[config.mk]
export PLATFORM = ihp-sg13g2
export DESIGN_NAME = eth_pcs_tx_scrambler
export DESIGN_NICKNAME = d
export VERILOG_FILES = /design/src/rtl/eth_pcs_params.sv /design/src/rtl/eth_pcs_prbs31_gen.sv /design/src/rtl/eth_pcs_tx_scrambler.sv
export SDC_FILE = /design/constraint.sdc
export NUM_CORES = 1
export LEC_CHECK = 0
export ABC_AREA = 1
export BUFFER_PORTS_ARGS = -buffer_cell sg13g2_buf_2
export CAP_MARGIN = 15
export CORE_UTILIZATION = 55
export DETAILED_ROUTE_END_ITERATION = 10
export PLACE_DENSITY = 0.8
export SYNTH_ARGS = -nofsm -noshare
export SYNTH_HDL_FRONTEND = slang
export SYNTH_SLANG_ARGS = --single-unit
[constraint.sdc]
create_clock -name i_clk -period 2.6 [get_ports i_clk]
set_input_delay 0.52 -clock i_clk [delete_from_list [all_inputs] [get_ports i_clk]]
set_output_delay 0.52 -clock i_clk [all_outputs]
set_load 0.01 [all_outputs]
[src/rtl/eth_pcs_params.sv]
// ----------------------------------------------------------------------------
// eth_pcs_params
// Shared constants and types for the 10GBASE-R style PCS transmit path:
// datapath widths, scrambler polynomial taps and seed, PRBS31 taps and seed,
// and the transmit mode enumeration.
// ----------------------------------------------------------------------------
package eth_pcs_params;

   localparam int W_DATA          = 32;
   localparam int W_SYNC          = 2;
   localparam int W_TRANS_PER_BLK = 1;

   // Self-synchronous scrambler G(x) = 1 + x^39 + x^58
   localparam int W_SCR_STATE = 58;
   localparam int SCR_TAP_A   = 39;
   localparam int SCR_TAP_B   = 58;
   localparam logic [W_SCR_STATE-1:0] SCR_SEED = '1;

   // PRBS31: b[n] = b[n-31] ^ b[n-28]
   localparam int W_PRBS31     = 31;
   localparam int PRBS31_TAP_A = 31;
   localparam int PRBS31_TAP_B = 28;
   localparam logic [W_PRBS31-1:0] PRBS31_SEED = '1;

   typedef enum logic [1:0] {
      MODE_NORMAL   = 2'd0,
      MODE_BYPASS   = 2'd1,
      MODE_PRBS31   = 2'd2,
      MODE_RESERVED = 2'd3
   } mode_e;

   // Reserved encoding behaves exactly like normal operation.
   function automatic mode_e norm_mode(input logic [1:0] m);
      mode_e r;
      case (m)
         2'd1:    r = MODE_BYPASS;
         2'd2:    r = MODE_PRBS31;
         default: r = MODE_NORMAL;
      endcase
      return r;
   endfunction

   // Unrolls 32 PRBS31 steps. seq[30-k] = history bit generated k+1 bits
   // ago (p[k]); seq[31+i] = newly generated bit i of the current word.
   function automatic logic [W_PRBS31+W_DATA-1:0] prbs31_expand(
      input logic [W_PRBS31-1:0] p
   );
      logic [W_PRBS31+W_DATA-1:0] seq;
      seq = '0;
      for (int unsigned k = 0; k < W_PRBS31; k++)
         seq[W_PRBS31-1-k] = p[k];
      for (int unsigned i = 0; i < W_DATA; i++)
         seq[W_PRBS31+i] = seq[i] ^ seq[i + (PRBS31_TAP_A - PRBS31_TAP_B)];
      return seq;
   endfunction

endpackage

[src/rtl/eth_pcs_prbs31_gen.sv]
// ----------------------------------------------------------------------------
// eth_pcs_prbs31_gen
// Word-parallel PRBS31 test-pattern generator, 32 bits per enabled cycle.
// word_o is combinational from the current state (zero latency); the state
// advances by one word on each clock with en_i high.
//   clk_i  : clock
//   rst_i  : asynchronous active-high reset, loads PRBS31_SEED
//   en_i   : advance state by 32 bits
//   word_o : current 32-bit pattern word, bit 0 first
// ----------------------------------------------------------------------------
module eth_pcs_prbs31_gen
   import eth_pcs_params::*;
(
   input  logic              clk_i,
   input  logic              rst_i,
   input  logic              en_i,
   output logic [W_DATA-1:0] word_o
);

   logic [W_PRBS31-1:0]        p_q, p_d;
   logic [W_PRBS31+W_DATA-1:0] seq;

   always_comb begin
      seq    = prbs31_expand(p_q);
      word_o = seq[W_PRBS31 +: W_DATA];
      p_d    = p_q;
      // New history: p[k] = bit generated k+1 bits before the next word.
      if (en_i) begin
         for (int unsigned k = 0; k < W_PRBS31; k++)
            p_d[k] = seq[W_PRBS31+W_DATA-1-k];
      end
   end

   always_ff @(posedge clk_i or posedge rst_i) begin
      if (rst_i) p_q <= PRBS31_SEED;
      else       p_q <= p_d;
   end

endmodule

[src/rtl/eth_pcs_tx_scrambler.sv]
// ----------------------------------------------------------------------------
// eth_pcs_tx_scrambler
// PCS transmit scrambler: 1 + x^39 + x^58 self-synchronous scrambler with
// bypass and PRBS31 test modes. Mode changes take effect at block
// boundaries only. Sync header passes through unscrambled.
//   i_clk, i_reset   : clock, asynchronous active-high reset
//   i_clk_en         : transfer enable from the gearbox
//   i_trans_cnt      : transfer index within the 66b block (0 = first half)
//   i_mode           : 0 normal, 1 bypass, 2 PRBS31, 3 treated as normal
//   i_sync_data      : sync header in  -> o_sync_data (unchanged)
//   i_data           : payload half-block, bit 0 first -> o_scr_data
//   o_mode_active    : mode applied to the current output
// ----------------------------------------------------------------------------
module eth_pcs_tx_scrambler
   import eth_pcs_params::*;
(
   input  logic                       i_clk,
   input  logic                       i_reset,
   input  logic                       i_clk_en,
   input  logic [W_TRANS_PER_BLK-1:0] i_trans_cnt,
   input  logic [1:0]                 i_mode,
   input  logic [W_SYNC-1:0]          i_sync_data,
   input  logic [W_DATA-1:0]          i_data,
   output logic [W_SYNC-1:0]          o_sync_data,
   output logic [W_DATA-1:0]          o_scr_data,
   output logic [1:0]                 o_mode_active
);

   mode_e                  mode_q, mode_d, mode_eff;
   logic [W_SCR_STATE-1:0] s_q, s_d;
   logic [W_DATA-1:0]      scr_w, scr_rev, prbs_w;
   logic                   prbs_en;

   // A new mode is sampled only at the first transfer of a block and
   // already governs that transfer's output.
   always_comb begin
      mode_eff = mode_q;
      if (i_clk_en && (i_trans_cnt == '0))
         mode_eff = norm_mode(i_mode);
      mode_d = i_clk_en ? mode_eff : mode_q;
   end

   // S[k] is the scrambled bit sent k+1 bits ago; since 32 < 39 no bit of
   // the current word feeds back into the same word.
   always_comb begin
      scr_w   = '0;
      scr_rev = '0;
      for (int unsigned i = 0; i < W_DATA; i++)
         scr_w[i] = i_data[i] ^ s_q[SCR_TAP_A-1-i] ^ s_q[SCR_TAP_B-1-i];
      for (int unsigned k = 0; k < W_DATA; k++)
         scr_rev[k] = scr_w[W_DATA-1-k];
   end

   // Bypass keeps advancing S so a return to normal stays in sync.
   always_comb begin
      s_d = s_q;
      if (i_clk_en && (mode_eff != MODE_PRBS31))
         s_d = {s_q[W_SCR_STATE-W_DATA-1:0], scr_rev};
   end

   assign prbs_en = i_clk_en && (mode_eff == MODE_PRBS31);

   eth_pcs_prbs31_gen u_prbs31 (
      .clk_i  (i_clk),
      .rst_i  (i_reset),
      .en_i   (prbs_en),
      .word_o (prbs_w)
   );

   always_comb begin
      case (mode_eff)
         MODE_BYPASS: o_scr_data = i_data;
         MODE_PRBS31: o_scr_data = prbs_w;
         default:     o_scr_data = scr_w;
      endcase
   end

   assign o_sync_data   = i_sync_data;
   assign o_mode_active = mode_eff;

   always_ff @(posedge i_clk or posedge i_reset) begin
      if (i_reset) begin
         s_q    <= SCR_SEED;
         mode_q <= MODE_NORMAL;
      end else begin
         s_q    <= s_d;
         mode_q <= mode_d;
      end
   end

endmodule

==> results of run 1 <==
## kinds of logic after synthesis
kind of cell / count (synthesis) / synth area share
xor+xnor: 96 / 0.1341
buf+inv: 85 / 0.07299
simple gates: 452 / 0.3639
flops: 91 / 0.4290
## sequential cells by signal, summed over array words and instances, names as in the netlist
| register | flops |
|---|---|
| mode_q | 2 |
| s_q | 58 |
| u_prbs31.p_q | 31 |
## worst register-to-register path, stage by stage, from the launching register on
cell	delay, ps
sg13g2_dfrbpq_1	200
sg13g2_nand2_1	90
sg13g2_nand2_2	70
sg13g2_nand2_2	80
sg13g2_buf_2	140
sg13g2_buf_1	170
sg13g2_nand2_2	130
sg13g2_buf_1	220
sg13g2_buf_1	220
sg13g2_nand2_1	90
sg13g2_nand2_1	50
## where the power goes
part           internal (mW)  total, mW  switching [mW]
clock                  0.469      0.819           0.350
sequential              2.77       3.21           0.442
combinational           1.38       2.58            1.20
## worst min path at each step
stage / endpoint / depth (start not counted)
finish: s_q[53] / 2
global placement: s_q[1] / 2
CTS: s_q[36] / 2
detailed placement: s_q[36] / 2
floorplan: s_q[0] / 2
global route: s_q[56] / 2
## metal layers
| metal | wire [µm] | vias to the layer above |
|---|---|---|
| Metal3 | 8932 | 165 |
| Metal4 | 1033 | 0 |
| Metal5 | 0 | - |
| Metal2 | 11480 | 2303 |
| Metal1 | - | 2543 |
## layout by cell type (no fill, tap or decap), types with 12 or more instances in the layout
master           instances
sg13g2_nand2_2          12
sg13g2_nand2_1         224
sg13g2_xnor2_1          71
sg13g2_dfrbpq_1         91
sg13g2_nand2b_2         24
sg13g2_nand3_1          91
sg13g2_nor2_1           38
sg13g2_nor2b_1          60
sg13g2_buf_2            75
sg13g2_buf_1            74
sg13g2_buf_8            16
sg13g2_xor2_1           25
sg13g2_inv_1            46
## area by class of cell
type,count,area [µm²]
inverters,42,234.1
clock inverters,5,27.22
multi-input cells,548,5175
fillers,940,6595
flip-flops and latches,91,4458
clock buffers,17,391.9
repair buffers,149,1217
## stage by stage
step / setup WS, ps / hold slack, ps / power (mW)
after detailed placement: 378.8 / 286.9 / 5.796
after global placement: 503.0 / 281.2 / 5.720
final: 358.5 / 300.3 / 6.612
after CTS: 374.0 / 300.1 / 6.626
after global routing: 231.5 / 312.4 / 6.978
after floorplan: 300.6 / 271.5 / 4.968
==> results.md, run 1 <==
* **timing endpoint of the critical path** o_scr_data[15]
* **Placer Congestion** 0.4963
* **data required time at the worst endpoint** 2080 ps
* **startpoint of the worst hold path** s_q[53]
* **end-of-flow core utilization** 0.6356
* **max-fanout violation count** 1
* **critical-path cell with the highest stage delay** sg13g2_buf_1
* **critical path's most frequent cell** sg13g2_nand2_1
* **routing usage on Metal3** 0.1464
* **Total Routing Usage GR** 0.09898
* **Metal2 track demand over resource** 0.2565
* **Post-Syn Area per Cell** 14.35 µm²
* **synthesis-stage register bit count** 91
* **clock-pin transition on the worst setup and hold timing paths** 30 ps
* **floorplan die width** 172.5 µm
* **number of cell rows** 35
* **htree depth** 4
* **reported max-cap violation count** 0
* **initial antenna violation count** 0
* **first-pass GRT wire length** 33,550 µm
* **layer carrying the most global-route usage** Metal2
* **Routed wire per std cell** 25.17 µm
* **cell family with most CP delay** buffers and inverters
* **kind of critical path** input pin to output pin
* **Setup crit start kind** input pin
* **critical path data arrival time** 1720 ps
* **count leader, synth** sg13g2_nand2_1
* **fraction of the cycle the final worst path needs** 0.8621
* **CTS tree** done
* **count of buffers inserted at the top-level ports** 71
* **highest fanout seen on the critical path** 8
* **clock root cell** sg13g2_buf_4
* **final total negative setup slack** 0 ps
* **clock latency reported for the late side of the worst-skew pair** 330 ps
* **most common flop cell mapped by yosys** sg13g2_dfrbpq_1
* **Netlist cell types** 17
* **Leak** 479.4 nW
* **Clock Sinks** 91
* **Via-to-Cell Ratio** 5.881
* **Vert. Die Dim** 172.5 µm
* **post-route standard cell area excluding fillers** 11,500 µm²
* **total core area** 18,100 µm²
* **Worst Clk Skew** 3.622 ps
* **worst min-delay path class** register to register
* **starting density of the core** 0.5741
* **delay of the slowest critical-path stage** 210 ps
* **via count of the first global-routing pass** 5,066
* **detailed-route wire length** 21,450 µm
* **worst vdd rail ir drop** 9244 µV
* **unrepaired setup endpoints after global routing** false
* **fraction of layout cells with a size suffix above 1** 0.1538
* **count of synthesis-stage warnings from yosys** 1
* **number of CTS-inserted buffers** 17
* **setup violators final** 0
* **number of standard cells after synthesis** 724
* **synthesis-to-finish area growth** 10.70%
* **Crit. End Element** output pin
* **full die area** 29,740 µm²
* **number of non-filler instances in the completed layout** 852
* **detailed-route DRC error count** 0
* **clock period minus worst slack** 2242 ps
* **total power density per cell area** 574.8 nW/µm²
* **endpoint of the lowest-slack register-to-register path** s_q[6]
* **library cell occupying the most area in the post-synthesis netlist** sg13g2_dfrbpq_1
* **final net count** 889
* **Bufs on Longest Clock Path** 2
* **max-slew violation total from the final report** 0
* **Synth top cells by count** 224 x sg13g2_nand2_1, 91 x sg13g2_dfrbpq_1, 91 x sg13g2_nand3_1, 71 x sg13g2_xnor2_1, 60 x sg13g2_nor2b_1
* **post-synth design cell area** 10,390 µm²
* **number of iterations in the first detailed-routing pass** 5
* **inserted tap cell count** 0
* **synthesized net count** 764
* **Final Hold Viols** 0
* **number of hold buffers added after CTS** 0
* **worst path buffer plus inverter count** 5
* **detailed placer's ending HPWL** 17,700 µm
* **antenna diode instance count** 0
* **buffer count from post-CTS setup fixing** 0
* **post-CTS sizing** 0
* **reg2reg path depth** 10
* **Placed Cells** 830
* **failing checks** fanout limit
* **pin count of the biggest net entering global routing** 17
* **Post-DP Area** 11,080 µm²
* **total via count after detailed routing** 5,011
* **worst r2r src** mode_q[1]
* **post-synthesis sequential area ratio** 0.4290
* **top achievable clock speed** 446.1 MHz
* **slew at the pin with the worst max-slew slack** 342.9 ps
* **synth top area cells** sg13g2_dfrbpq_1 43%, sg13g2_nand2_1 16%, sg13g2_xnor2_1 9.9%, sg13g2_nand3_1 7.9%, sg13g2_nor2b_1 5.2%
* **Slew headroom** 0.8632
* **Yosys top cell area share** 0.4290
* **outcome** finished, violations left
* **Worst setup startpoint** i_clk_en
* **starting DRC count in detailed routing** 337
* **GR Metal4 Demand/Resource** 0.005350
* **Stages on worst setup path** 12
* **sum of overflow across all layers after global routing** 0
* **post-route antenna net violation count** 0
* **cell-by-cell trace of the critical path** buf_2 -> inv_4 -> nor2_2 -> nand2_1 -> nand2_1 -> nand2_1 -> buf_1 -> buf_1 -> nor2b_1 -> nor2_1 -> nand2_1 -> buf_2
* **Top-Level Pins** 76
* **Register-to-Register Setup Slack** 1020 ps
No activity file was read; power rests on OpenSTA's default activity.
==> inputs of run 2 (changes only) <==
--- a/config.mk
+++ b/config.mk
@@ -11,6 +11,9 @@
 export CORE_UTILIZATION = 55
 export DETAILED_ROUTE_END_ITERATION = 10
 export PLACE_DENSITY = 0.8
+export SETUP_SLACK_MARGIN = 0.4
 export SYNTH_ARGS = -nofsm -noshare
 export SYNTH_HDL_FRONTEND = slang
+export SYNTH_HIERARCHICAL = 1
 export SYNTH_SLANG_ARGS = --single-unit
+export TNS_END_PERCENT = 20
==> run 2 against run 1 <==
  * The flow still finishes with violations (fanout limit)
  * Clock skew is essentially flat
  * Highest routed layer is now Metal5
  * Register-to-register slack gained 40 ps
  * Critical endpoint is now o_scr_data[20]
  * Clock-buffer cell count is the same
  * Clock power grew 0.6%
  * Maximum frequency grew 5.4%
  * First-iteration DRC count grew 16%
  * Cell area grew 1.1%
  * Hold slack lost 4.1 ps
  * Combinational power is essentially flat
  * Total power shrank 0.33%
==> results.md, run 2 <==
* **worst min-delay path class** register to register
* **clock root cell** sg13g2_buf_4
* **count leader, synth** sg13g2_nand2_1
* **count of synthesis-stage warnings from yosys** 4, +3
* **largest reg by FF count** s_q
* **Netlist cell types** 18, +1
* **Top-Level Pins** 76, unchanged
* **Placer Congestion** 0.5320, +7.2%
* **Final Hold Viols** 0, unchanged
* **most common flop cell mapped by yosys** sg13g2_dfrbpq_1
* **failing checks** fanout limit
* **synthesis-to-finish area growth** 10.36%
* **highest fanout seen on the critical path** 8, unchanged
* **clock period minus worst slack** 2126 ps, -115.3 ps
* **data required time at the worst endpoint** 2080 ps, about the same
* **antenna diode instance count** 0, unchanged
* **total via count after detailed routing** 5,243, +4.6%
* **setup violators final** 0, unchanged
* **worst vdd rail ir drop** 10,420 µV, +13%
* **cell family with most CP delay** simple AND/OR/NAND/NOR gates
* **Largest regs** s_q x58, u_prbs31/p_q x31, mode_q x2
* **number of flip-flops in the largest register** 58, unchanged
* **detailed-route DRC error count** 0, unchanged
* **clock latency reported for the late side of the worst-skew pair** 330 ps, about the same
* **Post-Syn Area per Cell** 14.19 µm², -1.2%
* **post-synth design cell area** 10,540 µm², +1.4%
* **Crit. End Element** output pin
* **number of standard cells after synthesis** 743, +2.6%
* **starting DRC count in detailed routing** 390, +16%
* **synthesis-stage register bit count** 91, unchanged
* **synthesized net count** 783, +2.5%
* **htree depth** 4, unchanged
* **commonest non-fill, non-tap cell in the layout** sg13g2_nand2_1
* **Worst Clk Skew** 3.784 ps, +0.1625 ps
* **detailed-route wire length** 21,800 µm, +1.7%
* **critical path data arrival time** 1610 ps, -110 ps
* **max-slew violation total from the final report** 0, unchanged
* **Vert. Die Dim** 173.4 µm, +0.57%
* **post-route antenna net violation count** 0, unchanged
* **Routed wire per std cell** 24.72 µm, -1.8%
* **Clock Sinks** 91, unchanged
* **starting density of the core** 0.5622, -0.01190
* **initial antenna violation count** 0, unchanged
* **number of CTS-inserted buffers** 17, unchanged
* **detailed placer's ending HPWL** 17,660 µm, -0.24%
* **inserted tap cell count** 0, unchanged
* **outcome** finished, violations left
* **Leak** 511.8 nW, +6.8%
* **delay of the slowest critical-path stage** 140 ps, -70 ps
* **pin count of the biggest net entering global routing** 17, unchanged
* **first-pass GRT wire length** 34,370 µm, +2.4%
* **final total negative setup slack** 0 ps, unchanged
* **post-layout total power** 6.591 mW, -0.33%
* **total core area** 18,750 µm², +3.6%
* **post-synthesis sequential area ratio** 0.4230, -0.006056
* **reported max-cap violation count** 0, unchanged
* **critical path's most frequent cell** sg13g2_nand2_1
* **fraction of layout cells with a size suffix above 1** 0.1485, -0.005230
* **number of cell rows** 36, +2.9%
* **top achievable clock speed** 470.3 MHz, +5.4%
* **Slew headroom** 0.8063, -0.05700
* **Metal2 WL** 11,730 µm, +2.2%
* **post-route standard cell area excluding fillers** 11,630 µm², +1.1%
* **critical-path cell with the highest stage delay** sg13g2_buf_1
* **Metal3 routed wirelength** 8839 µm, -1.0%
* **most frequent cells in the layout** 172 x sg13g2_nand2_1, 96 x sg13g2_nand3_1, 91 x sg13g2_dfrbpq_1, 90 x sg13g2_xnor2_1, 82 x sg13g2_inv_1
* **total power density per cell area** 566.6 nW/µm², -1.4%
* **count of buffers inserted at the top-level ports** 71, unchanged
* **Post-DP Area** 11,140 µm², +0.46%
* **unrepaired setup endpoints after global routing** true
* **library cell occupying the most area in the post-synthesis netlist** sg13g2_dfrbpq_1
* **Yosys top cell area share** 0.4230, -0.006056
* **Via-to-Cell Ratio** 5.944, +1.1%
* **worst path buffer plus inverter count** 5, unchanged
* **number of iterations in the first detailed-routing pass** 5, unchanged
* **number of hold buffers added after CTS** 0, unchanged
* **sum of overflow across all layers after global routing** 0, unchanged
* **slew at the pin with the worst max-slew slack** 485.8 ps, +142.9 ps
* **CTS tree** done
* **final net count** 919, +3.4%
* **Total Routing Usage GR** 0.09845, -0.0005380
* **synth top area cells** sg13g2_dfrbpq_1 42%, sg13g2_xnor2_1 12%, sg13g2_nand2_1 12%, sg13g2_nand3_1 8.3%, sg13g2_nor2b_1 5.5%
* **fraction of the cycle the final worst path needs** 0.8178, -0.04435
* **floorplan die width** 173.4 µm, +0.57%
* **via count of the first global-routing pass** 5,127, +1.2%
* **kind of critical path** input pin to output pin
* **Synth top cells by count** 174 x sg13g2_nand2_1, 96 x sg13g2_nand3_1, 91 x sg13g2_dfrbpq_1, 90 x sg13g2_xnor2_1, 77 x sg13g2_inv_1
* **detailed-routed wire length on Metal4** 1213 µm, +17%
* **Setup crit start kind** input pin
* **clock-pin transition on the worst setup and hold timing paths** 30 ps, about the same
* **full die area** 30,080 µm², +1.1%
* **max-fanout violation count** 1, unchanged
* **Bufs on Longest Clock Path** 2, unchanged
* **cell-by-cell trace of the critical path** buf_2 -> inv_2 -> nor2_2 -> nand2_1 -> nand2_1 -> nand2_2 -> buf_1 -> buf_1 -> nor2b_1 -> nor2_1 -> nand2_1 -> buf_2
[run 2: report_power, final]
| group | internal [mW] | total, mW | switching (mW) |
|---|---|---|---|
| clock network | 0.470 | 0.824 | 0.354 |
| logic | 1.23 | 2.57 | 1.34 |
| registers | 2.76 | 3.20 | 0.432 |
| total | 4.46 | 6.59 | 2.13 |
[run 2: routing by layer]
metal / up-vias / part of all wire / global-route usage
Metal1: 2625 / - / -
Metal2: 2420 / 0.54 / 0.2615
Metal3: 194 / 0.41 / 0.1426
Metal4: 4 / 0.056 / 0.004181
Metal5: - / 0.0010 / 0
[run 2: cells by family (layout without fill, tap and decap cells)]
kind of cell,Yosys count,count (layout),synth area share
xor gates and xnor gates,90,90,0.1239
DFF,91,91,0.4230
buffers and inverters,121,260,0.1066
and+or+nand+nor,413,413,0.3173
AOI/OAI and AO/OA,28,28,0.02926
[run 2: worst paths after layout]
| kind | start | endpoint | slack (ps) | cells after the start |
|---|---|---|---|---|
| worst min register to register | s_q[3] | s_q[3] | 300 | 2 |
| worst min-delay path | s_q[3] | s_q[3] | 300 | 2 |
| min in group asynchronous | i_reset | s_q[0] | 530 | 2 |
| max in group asynchronous | i_reset | u_prbs31/p_q[10] | 1490 | 4 |
| worst max-delay path | i_clk_en | o_scr_data[20] | 470 | 12 |
| worst max register to register | mode_q[0] | s_q[15] | 1060 | 12 |
[run 2: final cells by class]
| cell class | instances | area, µm² |
|---|---|---|
| clock inverters | 5 | 27.22 |
| clock buffers | 17 | 391.9 |
| fillers | 983 | 7114 |
| inverters | 78 | 426.4 |
| repair buffers | 160 | 1363 |
| multi-input cells | 531 | 4966 |
| flip-flops and latches | 91 | 4458 |
[run 2: what timing repair did]
item / in CTS / in global routing
endpoints found under the setup margin: 6 / 31
endpoints found under the hold margin: 0 / 0
pin swaps: 0 / 1
setup buffers: 0 / 8
resized for setup: 1 / 6
[run 2: through the flow]
stage	hold slack, ps	util	setup slack, ps	instances
floorplan	270.8	-	819.5	743
global placement	279.9	0.5936	467.0	851
detailed placement	284.8	0.5940	375.2	852
CTS	295.3	0.6165	416.2	874
global route	313.0	0.6205	371.0	882
finish	296.1	0.6205	473.8	882
[run 2: worst register-to-register path: stages, from the launching register on]
cell and delay (ps):
sg13g2_dfrbpq_1 180, sg13g2_inv_1 40, sg13g2_nand2_1 50, sg13g2_nand2_1 60
sg13g2_nand2_2 130, sg13g2_buf_8 120, sg13g2_buf_2 130, sg13g2_nand2_2 90
sg13g2_buf_1 190, sg13g2_buf_1 120, sg13g2_buf_1 170, sg13g2_nand2_1 90
sg13g2_nand2_1 50
==> inputs of run 3 (changes only) <==
--- a/config.mk
+++ b/config.mk
@@ -5,12 +5,12 @@
 export SDC_FILE = /design/constraint.sdc
 export NUM_CORES = 1
 export LEC_CHECK = 0
-export ABC_AREA = 1
+export ABC_AREA = 0
 export BUFFER_PORTS_ARGS = -buffer_cell sg13g2_buf_2
 export CAP_MARGIN = 15
-export CORE_UTILIZATION = 55
+export CORE_UTILIZATION = 53
 export DETAILED_ROUTE_END_ITERATION = 10
-export PLACE_DENSITY = 0.8
+export PLACE_DENSITY = 0.81
 export SETUP_SLACK_MARGIN = 0.4
 export SYNTH_ARGS = -nofsm -noshare
 export SYNTH_HDL_FRONTEND = slang
==> constraint.sdc (replaced) <==
create_clock -name i_clk -period 1.8 [get_ports i_clk]
set_input_delay 0.36 -clock i_clk [delete_from_list [all_inputs] [get_ports i_clk]]
set_output_delay 0.36 -clock i_clk [all_outputs]
set_load 0.01 [all_outputs]
==> run 3 against run 2 <==
  * Core utilization decreased by 0.24 points
  * Clock-buffer cell count unchanged
  * Die area decreased by 2.1%
  * Via count decreased by 19%
  * The flow still finishes with violations (fanout limit)
  * Clock power increased by 43%
==> results.md, run 3 <==
* **most frequent cells in the layout** 89 x sg13g2_dfrbpq_1, 81 x sg13g2_buf_2, 71 x sg13g2_inv_1, 67 x sg13g2_o21ai_1, 65 x sg13g2_nand2_1
* **most common flop cell mapped by yosys** sg13g2_dfrbpq_1
* **number of iterations in the first detailed-routing pass** 5, unchanged
* **clock-pin transition on the worst setup and hold timing paths** 30 ps, about the same
* **part of the total power dissipated in combinational logic** 0.406, +0.016
* **post-route antenna net violation count** 0, unchanged
* **number of flip-flops in the largest register** 58, unchanged
* **detailed-route wire length** 18,190 µm, -17%
* **starting DRC count in detailed routing** 213, -45%
* **pin count of the biggest net entering global routing** 17, unchanged
* **highest fanout seen on the critical path** 7, -1
* **worst vdd rail ir drop** 7440 µV, -29%
* **fraction of layout cells with a size suffix above 1** 0.1801, +0.03159
* **Setup crit start kind** register
* **top achievable clock speed** 592.9 MHz
* **antenna diode instance count** 0, unchanged
* **share of power burned in registers** 0.475, -0.010
* **Routed wire per std cell** 26.20 µm, +6.0%
* **clock period minus worst slack** 1687 ps
* **sum of overflow across all layers after global routing** 0, unchanged
* **Post-DP Area** 10,460 µm², -6.0%
* **final net count** 731, -20%
* **Post-Syn Area per Cell** 17.86 µm², +26%
* **fraction of the cycle the final worst path needs** 0.9370
* **total core area** 18,040 µm², -3.8%
* **Bufs on Longest Clock Path** 2, unchanged
* **Total Routing Usage GR** 0.08443, -0.01401
* **outcome** finished, violations left
* **clock latency reported for the late side of the worst-skew pair** 340 ps, about the same
* **max-fanout violation count** 1, unchanged
* **slew at the pin with the worst max-slew slack** 269.9 ps, -215.9 ps
* **unrepaired setup endpoints after global routing** true
* **post-layout total power** 9.951 mW, +51%
* **starting density of the core** 0.5486, -0.01364
* **number of standard cells after synthesis** 554, -25%
* **Synth top cells by count** 91 x sg13g2_dfrbpq_1, 67 x sg13g2_inv_1, 67 x sg13g2_o21ai_1, 65 x sg13g2_nand2_1, 63 x sg13g2_xor2_1
* **setup violators final** 0, unchanged
* **Final Hold Slack** 251.4 ps, -44.74 ps
* **internal power summed over all cells** 6.771 mW, +52%
* **post-synth design cell area** 9894 µm², -6.1%
* **Clock Sinks** 91, unchanged
* **detailed-routed wire length on Metal4** 843 µm, -31%
* **Worst setup startpoint** mode_q[1]
* **Yosys top cell area share** 0.4506, +0.02761
* **reported max-cap violation count** 0, unchanged
* **synthesis-to-finish area growth** 12.67%
* **largest reg by FF count** s_q
* **inserted tap cell count** 0, unchanged
* **Final Hold Viols** 0, unchanged
* **number of cell rows** 35, -2.8%
* **number of hold buffers added after CTS** 0, unchanged
* **clock root cell** sg13g2_buf_4
* **Top-Level Pins** 76, unchanged
* **total power density per cell area** 892.6 nW/µm², +58%
* **Worst Clk Skew** 8.661 ps, +4.877 ps
* **P_sw** 3.180 mW, +49%
* **count of buffers inserted at the top-level ports** 71, unchanged
* **post-route standard cell area excluding fillers** 11,150 µm², -4.2%
* **Net Sw Frac** 0.3195, -0.003351
* **critical path data arrival time** 1330 ps, -280 ps
* **post-synthesis sequential area ratio** 0.4506, +0.02761
* **worst r2r src** mode_q[1]
* **Metal3 routed wirelength** 7432 µm, -16%
* **detailed placer's ending HPWL** 14,580 µm, -17%
* **full die area** 29,460 µm², -2.1%
* **Vert. Die Dim** 171.6 µm, -1.0%
* **failing checks** fanout limit
* **CTS tree** done
* **kind of critical path** register to output pin
* **max-slew violation total from the final report** 0, unchanged
* **Largest regs** s_q x58, u_prbs31/p_q x31, mode_q x2
* **library cell occupying the most area in the post-synthesis netlist** sg13g2_dfrbpq_1
* **Via-to-Cell Ratio** 6.133, +3.2%
* **floorplan die width** 171.6 µm, -1.0%
* **end-of-flow core utilization** 0.6181, -0.002390
* **synthesis-stage register bit count** 91, unchanged
* **fraction of power consumed by the clock network** 0.119, -0.006
* **Leak** 510.7 nW, -0.22%
* **count of synthesis-stage warnings from yosys** 4, unchanged
* **Crit. End Element** output pin
* **count leader, synth** sg13g2_dfrbpq_1
* **total via count after detailed routing** 4,256, -19%
* **Metal2 WL** 9906 µm, -16%
* **Slew headroom** 0.8924, +0.08611
* **detailed-route DRC error count** 0, unchanged
* **synthesized net count** 594, -24%
* **data required time at the worst endpoint** 1440 ps, -640 ps
* **first-pass GRT wire length** 28,470 µm, -17%
* **htree depth** 4, unchanged
* **Placer Congestion** 0.5207, -2.1%
* **startpoint of the worst hold path** i_mode[1]
* **number of CTS-inserted buffers** 17, unchanged
* **worst min-delay path class** input pin to register
* **via count of the first global-routing pass** 4,374, -15%
* **synth top area cells** sg13g2_dfrbpq_1 45%, sg13g2_mux2_1 11%, sg13g2_xor2_1 9.2%, sg13g2_o21ai_1 6.1%, sg13g2_xnor2_1 5.1%
* **commonest non-fill, non-tap cell in the layout** sg13g2_dfrbpq_1
* **initial antenna violation count** 0, unchanged
* **Netlist cell types** 19, +1
* **topmost layer with routed signal wires** Metal5
==> run 3: final timing paths <==
check	to	slack, ps	depth (start not counted)
worst max register to register	u_prbs31/p_q[15]	120	14
worst max-delay path	o_scr_data[20]	110	7
max in group asynchronous	u_prbs31/p_q[10]	930	4
min in group asynchronous	s_q[44]	270	2
worst min-delay path	mode_q[1]	250	3
worst min register to register	u_prbs31/p_q[28]	310	2
==> run 3: per-stage QoR <==
stage / worst slack [ps] / setup TNS [ps] / cells
floorplan: 342.5 / 0 / 554
global placement: 128.2 / 0 / 656
detailed placement: 88.66 / 0 / 656
CTS: 87.63 / 0 / 683
global route: -42.10 / -277.8 / 694
finish: 113.5 / 0 / 694
==> run 3: kinds of logic (layout without fill, tap and decap cells) <==
logic type,count (synthesis),in the layout,synth area share
XOR/XNOR,98,98,0.1438
AND/OR/NAND/NOR,106,106,0.08069
flip-flops,91,91,0.4506
buffers and inverters,98,238,0.1021
AO/OA/AOI/OAI,99,99,0.1084
multiplexers,62,62,0.1144
==> run 3: cell type report <==
| class | count | area [µm²] |
|---|---|---|
| Fill cell | 882 | 6887 |
| Multi-Input combinational cell | 365 | 4429 |
| Clock inverter | 5 | 27.22 |
| Clock buffer | 17 | 391.9 |
| Inverter | 67 | 366.5 |
| Sequential cell | 91 | 4462 |
| Timing Repair Buffer | 149 | 1471 |
==> run 3: critical path: stages, from the launching register on <==
cell	delay (ps)
sg13g2_dfrbpq_2	210
sg13g2_nand2b_1	80
sg13g2_mux2_2	140
sg13g2_buf_8	100
sg13g2_buf_2	120
sg13g2_o21ai_1	60
sg13g2_a221oi_1	150
sg13g2_buf_2	130
==> run 3: repair_timing <==
item,4_1_cts,5_1_grt
gates resized for setup,19,7
pin swaps,6,5
gates cloned,0,0
setup buffers,5,11
setup endpoints to repair,32,32
endpoints found under the hold margin,0,0
==> run 3: layer usage <==
layer	up-vias	track usage
Metal5	-	0
Metal4	2	0.004309
Metal3	143	0.1259
Metal2	1939	0.2178
Metal1	2172	-
==> run 3: power by group through the flow <==
stage                     clock, mW  sequential [mW]  combinational (mW)
final                          1.18             4.73                4.04
after global routing           1.27             4.82                4.44
after CTS                      1.19             4.73                4.01
after detailed placement          0             4.76                3.93
after global placement            0             4.72                3.83
after floorplan                   0             4.57                2.84
